## config.mk

```make
export PLATFORM = ihp-sg13g2
export DESIGN_NAME = alu_core
export DESIGN_NICKNAME = d
export VERILOG_FILES = /design/src/rtl/alu_core.sv
export SDC_FILE = /design/constraint.sdc
export NUM_CORES = 1
export LEC_CHECK = 0
export CORE_MARGIN = 25
export CORE_UTILIZATION = 60
export CTS_BUF_LIST = sg13g2_buf_8
export DETAILED_ROUTE_END_ITERATION = 12
export DONT_BUFFER_PORTS = 1
export GPL_ROUTABILITY_DRIVEN = 0
export GPL_TIMING_DRIVEN = 0
export HOLD_SLACK_MARGIN = 0.12
export PLACE_DENSITY = 0.72
export SYNTH_ARGS = -nofsm -noshare
export SYNTH_HDL_FRONTEND = slang
export SYNTH_SLANG_ARGS = --single-unit
export TNS_END_PERCENT = 50
```

## constraint.sdc

```tcl
create_clock -name clk -period 2.2 [get_ports clk]
set_input_delay 0.44 -clock clk [delete_from_list [all_inputs] [get_ports clk]]
set_output_delay 0.44 -clock clk [all_outputs]
set_load 0.01 [all_outputs]
```

## src/rtl/alu_core.sv

```systemverilog
// Registered N-bit MIPS-style integer ALU: eight funct-coded operations on two
// operands, result captured on the rising clock edge with one cycle of latency.
module alu_core #(
  parameter int N    = 8,
  parameter int N_op = 6
) (
  input  logic            clk,
  input  logic            reset,
  input  logic [N-1:0]    date_a,
  input  logic [N-1:0]    date_b,
  input  logic [N_op-1:0] op,
  output logic [N-1:0]    result
);

  localparam logic [N_op-1:0] OP_ADD = N_op'(6'b100000);
  localparam logic [N_op-1:0] OP_SUB = N_op'(6'b100010);
  localparam logic [N_op-1:0] OP_AND = N_op'(6'b100100);
  localparam logic [N_op-1:0] OP_OR  = N_op'(6'b100101);
  localparam logic [N_op-1:0] OP_XOR = N_op'(6'b100110);
  localparam logic [N_op-1:0] OP_NOR = N_op'(6'b100111);
  localparam logic [N_op-1:0] OP_SRL = N_op'(6'b000010);
  localparam logic [N_op-1:0] OP_SRA = N_op'(6'b000011);

  logic [N-1:0]        result_d;
  logic [N-1:0]        result_q;
  logic signed [N-1:0] sra_val;

  always_comb begin
    // NOTE: every always_comb output gets a default first so no path infers a latch.
    result_d = '0;
    // NOTE: the arithmetic shift lives in its own signed variable; inside a mixed
    // unsigned expression the operand would be coerced unsigned and zero-fill instead.
    sra_val  = $signed(date_a) >>> date_b;

    unique case (op)
      OP_ADD:  result_d = date_a + date_b;
      OP_SUB:  result_d = date_a - date_b;
      OP_AND:  result_d = date_a & date_b;
      OP_OR:   result_d = date_a | date_b;
      OP_XOR:  result_d = date_a ^ date_b;
      OP_NOR:  result_d = ~(date_a | date_b);
      // Shift amounts at or beyond N saturate: zeros for SRL, sign fill for SRA.
      OP_SRL:  result_d = date_a >> date_b;
      OP_SRA:  result_d = $unsigned(sra_val);
      default: result_d = '0;
    endcase
  end

  always_ff @(posedge clk) begin
    // NOTE: sequential state uses non-blocking assignment so all flops update together.
    if (reset) begin
      result_q <= '0;
    end else begin
      result_q <= result_d;
    end
  end

  assign result = result_q;

endmodule

```

==> flow_summary.yaml, run 1 <==
run_status:
  status: "completed"
floorplanning:
  die_x_um: 122
  num_rows: 18
  taps: 0
  io_pins: 32
  dieArea_sq_um: 14800
  core_sq_um: 4830
  start_util: 0.637
  die-height_um: 122
timing:
  tightest_slew_ns: 0.285
  final-max-slew-violation-count: 0
  setup_viol: 0
  period_minus_slack_ns: 2.05
  rsz0062_at_grt: "false"
  fin_tns_setup_ns: 0
  max-slew-margin-rel: 0.886
  drv_fanout: 0
  max_freq_ghz: 0.488
  finalCritPeriodShare: 0.932
  hold_violations: 0
  fin_hold_ws_ns: 0.529
  fin_ws_ns: 0.150
grt:
  grt_pass1_wl_mm: 12.3
  grt_usage: 0.0726
  grt_overflow: 0
  grt_pass1_vias: 2041
  antenna_found_initial: 0
  grt_max_degree: 9
detailed_routing:
  ant_nets: 0
  num_vias: 2055
  first_pass_iters: 4
  post_drt_wl_per_cell_um: 24.8
  drt_drc_violations_left: 0
  drt-initial-drc-count: 183
  viasPerCell: 6.69
  routed_wirelength_mm: 7.61
clocking:
  cts.clk_slew.worst_paths_ns: 0.02
  numCtsBuffers: 3
  htree_num_levels: 1
  cts.sinks: 8
  cts_root_buffer: "buf_8"
  cts_tree: "done"
  clock_path_buffers: 2
  cts_hold_buffers: 0
layout:
  fin_nets: 333
  synthToLayoutAreaGrowth_pct: 10.4
  drive_above_1_share: 0.0489
  fillCellCount: 264
  multi_input_area_sq_um: 2430
  largest_register_ffs: 8
  diodes: 0
  final_area_sq_um: 3400
  regArea_sq_um: 392
critical_path:
  cp.arrival_ns: 2.04
  worst-path-max-fanout: 8
  cp.required_ns: 2.19
  crit_path_start_kind: "input pin"
  worstSetupPathType: "input pin to register"
  endpoint_kind: "register"
pwr:
  cell_internal_pwr_uw: 377
  p_comb_frac: 0.350
  vdd_drop_max_v: 0.000771
  seqPwrFrac: 0.387
  switching_power_uw: 137
  p_per_area_nw_per_um2: 151
  swShare: 0.267
  power_frac_clock: 0.264
  p_leak_nw: 102
job:
  cap_violations: 0
yosys:
  ys_top_cells_by_area: "dfrbpq_1 13%, o21ai_1 10%, a221oi_1 8.0%"
  synthDistinctLibCells: 32
  synth.most_common_cell: "o21ai_1"
  ys_seq_area_frac: 0.127
  synth_cells: 273
  yosys_warnings: 1
  ys.flop_type: "dfrbpq_1"
  synthTopCellsByCount: "34 x o21ai_1, 26 x a21oi_1, 22 x nand2_1, 22 x nor2_1, 21 x buf_1"
  synth_top_area_frac: 0.127
  synth-seq-cells: 8
  syn_area_per_cell_sq_um: 11.3
  synth_area_sq_um: 3080
  synth_top_cell_by_area: "dfrbpq_1"
placement:
  pre_cts_slack_ns: -0.277
  dp_hpwl_mm: 6.39
  place_area_sq_um: 3270
  io_buffers: 0
hold_path:
  hold_path_class: "input pin to register"
-- what timing repair did --
item | in CTS | in global routing
pin swaps | 2 | 2
endpoints found under the setup margin | 3 | 5
resized for setup | 0 | 4
setup buffers | 5 | 0
-- power groups by stage --
stage          clock network (mW)  registers [mW]  logic, mW
6_report                    0.136           0.199      0.180
2_1_floorplan                   0           0.200      0.135
4_1_cts                     0.138           0.199      0.175
3_3_place_gp                    0           0.200      0.158
5_1_grt                     0.141           0.199      0.198
3_5_place_dp                    0           0.200      0.169
-- through the flow --
stage / cells / util / total power, mW
after global routing: 307 / 0.704 / 0.538
after CTS: 307 / 0.700 / 0.512
after detailed placement: 299 / 0.676 / 0.370
after floorplan: 280 / - / 0.335
final: 307 / 0.704 / 0.515
after global placement: 280 / 0.648 / 0.358
-- layout by cell type (no fill, tap or decap), types with 6 or more instances in the layout --
cell type and count:
nand3_1 18, buf_1 41, a221oi_1 17, mux2_1 6
xor2_1 10, nor2b_1 9, tiehi 8, nand2_1 22
xnor2_1 10, a21oi_1 26, o21ai_1 34, dfrbpq_1 8
and2_1 13, inv_1 10, nor2_1 22
-- logic make-up (layout without fill, tap and decap cells) --
| family | after synthesis | count (layout) | synth area share |
|---|---|---|---|
| buffers and inverters | 35 | 62 | 0.0842 |
| other | 1 | 8 | 0.00236 |
| flip-flops | 8 | 8 | 0.127 |
| AND/OR/NAND/NOR | 113 | 113 | 0.325 |
| AO/OA/AOI/OAI | 87 | 87 | 0.295 |
| multiplexers | 9 | 9 | 0.0724 |
| XOR/XNOR | 20 | 20 | 0.0942 |
-- critical path, cell delays in order --
cell and delay (ns):
buf_8 0.06, buf_2 0.12, inv_2 0.06, and3_1 0.12
buf_2 0.09, buf_2 0.14, a221oi_1 0.09, a221oi_1 0.25
buf_1 0.13, o21ai_1 0.06, buf_4 0.10, a22oi_1 0.10
nor3_2 0.07, mux2_1 0.14, nand3b_1 0.08
-- final timing paths --
check                 depth (start not counted)  startpoint  slack [ns]                   end
worst max-delay path                         15       op[0]        0.15  result[7]$_SDFF_PP0_
worst min-delay path                          3       reset        0.53  result[6]$_SDFF_PP0_
-- cell type report --
class / count / area share
Timing Repair Buffer: 24 / 0.0549
Tie cell: 8 / 0.0171
Buffer: 24 / 0.0587
Multi-Input combinational cell: 229 / 0.715
Inverter: 11 / 0.0181
Sequential cell: 8 / 0.115
Clock buffer: 3 / 0.0208
-- metal layers --
layer / wire [um] / track usage / vias up
Metal1: - / - / 1042
Metal2: 3590 / 0.177 / 937
Metal3: 3600 / 0.119 / 76
Metal4: 430 / 0.000970 / 0
Metal5: 0 / 0 / -
Note: power is estimated with default switching activity, not from simulation.
==> inputs of run 2 (changes only) <==
==> constraint.sdc (replaced) <==
create_clock -name clk -period 2.2 [get_ports clk]
set_input_delay 0.22 -clock clk [delete_from_list [all_inputs] [get_ports clk]]
set_output_delay 0.22 -clock clk [all_outputs]
set_load 0.01 [all_outputs]
==> run 2 against run 1 <==
Compared with the run above:
- critical path depth fell by 1
- combinational power is essentially flat
- flip-flop and latch count did not move
- highest routed layer unchanged
- worst setup slack worse by 0.030 ns
- count of clock-buffer cells in the layout stayed put
- final area is 1.3% lower
- power decreased by 0.59%
- final cell count is 0.98% lower
- via count increased by 1.2%
- non-clock buffer count down 3
==> flow_summary.yaml, run 2 (synthesis gave the netlist of run 1 again) <==
timing:
  drv_fanout: 0
  final-max-slew-violation-count: 0
  hold_violations: 0
  finalCritPeriodShare: 0.946
  tightest_slew_ns: 0.410
  fin_tns_setup_ns: 0
  setup_viol: 0
  max_freq_ghz: 0.481
  max-slew-margin-rel: 0.837
  period_minus_slack_ns: 2.08
layout:
  fin_nets: 330
  layout_common_cells: "41 x buf_1, 34 x o21ai_1, 26 x a21oi_1, 22 x nor2_1, 22 x nand2_1"
  largest_register_ffs: 8
  diodes: 0
  final_area_sq_um: 3360
  mostFrequentLayoutCell: "buf_1"
  synthToLayoutAreaGrowth_pct: 8.95
  fillCellCount: 273
  drive_above_1_share: 0.0329
  regArea_sq_um: 392
  multi_input_area_sq_um: 2420
  fin_util: 0.694
clocking:
  clock_path_buffers: 2
  htree_num_levels: 1
  cts_tree: "done"
  cts.sinks: 8
  cts_resized: 0
  cts_root_buffer: "buf_8"
  cts.clk_slew.worst_paths_ns: 0.02
  numCtsBuffers: 3
hold_path:
  holdPathStages: 3
  hold_path_class: "input pin to register"
grt:
  grt_pass1_wl_mm: 12.3
  antenna_found_initial: 0
  grt_max_degree: 9
  grt_usage: 0.0723
  grt_overflow: 0
  grt_pass1_vias: 2027
floorplanning:
  dieArea_sq_um: 14800
  taps: 0
  start_util: 0.637
  die-height_um: 122
  core_sq_um: 4830
  die_x_um: 122
  num_rows: 18
  io_pins: 32
pwr:
  switching_power_uw: 137
  power_frac_clock: 0.265
  vdd_drop_max_v: 0.000815
  p_per_area_nw_per_um2: 152
  cell_internal_pwr_uw: 374
  p_comb_frac: 0.346
  swShare: 0.269
  p_leak_nw: 104
  seqPwrFrac: 0.389
  totalPowerFinal_uw: 512
detailed_routing:
  drt-initial-drc-count: 152
  routed_wirelength_mm: 7.65
  drt_drc_violations_left: 0
  drt-metal2-wl_mm: 3.53
  ant_nets: 0
  route.metal4.wl_um: 512
  num_vias: 2080
  wl_metal3_mm: 3.60
  viasPerCell: 6.84
  first_pass_iters: 4
  post_drt_wl_per_cell_um: 25.2
critical_path:
  cp-endpoint: "result[7]$_SDFF_PP0_"
  cp.required_ns: 2.19
  cp.arrival_ns: 2.07
  worstSetupPathType: "input pin to register"
  crit_path_start_kind: "input pin"
  endpoint_kind: "register"
  worst-path-max-fanout: 8
  setup.worst_path.start: "op[0]"
placement:
  place_area_sq_um: 3270
  io_buffers: 0
  dp_hpwl_mm: 6.39
job:
  cap_violations: 0
run_status:
  status: "completed"
run 2: cell count changes in the layout (fill, tap and decap cells not counted), sizes merged:
cell / delta
buf: -3
run 2: worst min-delay path by stage:
stage          slack, ns                 start                    to
2_1_floorplan       0.39  result[0]$_SDFF_PP0_             result[0]
3_3_place_gp        0.40  result[6]$_SDFF_PP0_             result[6]
3_5_place_dp        0.40  result[5]$_SDFF_PP0_             result[5]
4_1_cts             0.31                 reset  result[6]$_SDFF_PP0_
5_1_grt             0.32                 reset  result[6]$_SDFF_PP0_
6_report            0.31                 reset  result[6]$_SDFF_PP0_
run 2: power groups by stage:
stage | Combinational, mW | Sequential [mW] | Clock (mW)
after floorplan | 0.135 | 0.200 | 0
after global placement | 0.158 | 0.200 | 0
after detailed placement | 0.169 | 0.200 | 0
after CTS | 0.170 | 0.199 | 0.138
after global routing | 0.194 | 0.199 | 0.141
final | 0.177 | 0.199 | 0.136
run 2: critical path: stages:
cell and delay, ns:
buf_8 0.06, buf_1 0.14, inv_1 0.11, and3_1 0.14, buf_2 0.09, buf_1 0.20, a221oi_1 0.12, a221oi_1 0.31
a221oi_1 0.14, buf_2 0.14, a22oi_1 0.12, nor3_2 0.07, mux2_1 0.14, nand3b_1 0.08
run 2: metrics by stage:
step / hold slack, ns / cells / setup WS (ns)
2_1_floorplan: 0.387 / 280 / 0.570
3_3_place_gp: 0.398 / 280 / 0.237
3_5_place_dp: 0.398 / 299 / -0.0569
4_1_cts: 0.308 / 302 / 0.0686
5_1_grt: 0.321 / 304 / -0.0178
6_report: 0.310 / 304 / 0.120
run 2: layout make-up:
type | instances | area share
Sequential cell | 8 | 0.117
Tie cell | 8 | 0.0173
Buffer | 24 | 0.0595
Timing Repair Buffer | 21 | 0.0459
Inverter | 11 | 0.0178
Clock buffer | 3 | 0.0211
Multi-Input combinational cell | 229 | 0.722
run 2: routing by layer:
layer | up-vias | global-route usage | share of wire
Metal2 | 956 | 0.177 | 0.46
Metal3 | 86 | 0.118 | 0.47
Metal5 | - | 0 | 0
Metal1 | 1038 | - | -
Metal4 | 0 | 0.000970 | 0.067
run 2: what timing repair did:
| action | 4_1_cts | 5_1_grt |
|---|---|---|
| setup buffers | 0 | 2 |
| setup endpoints to repair | 0 | 3 |
| hold buffers | 0 | 0 |
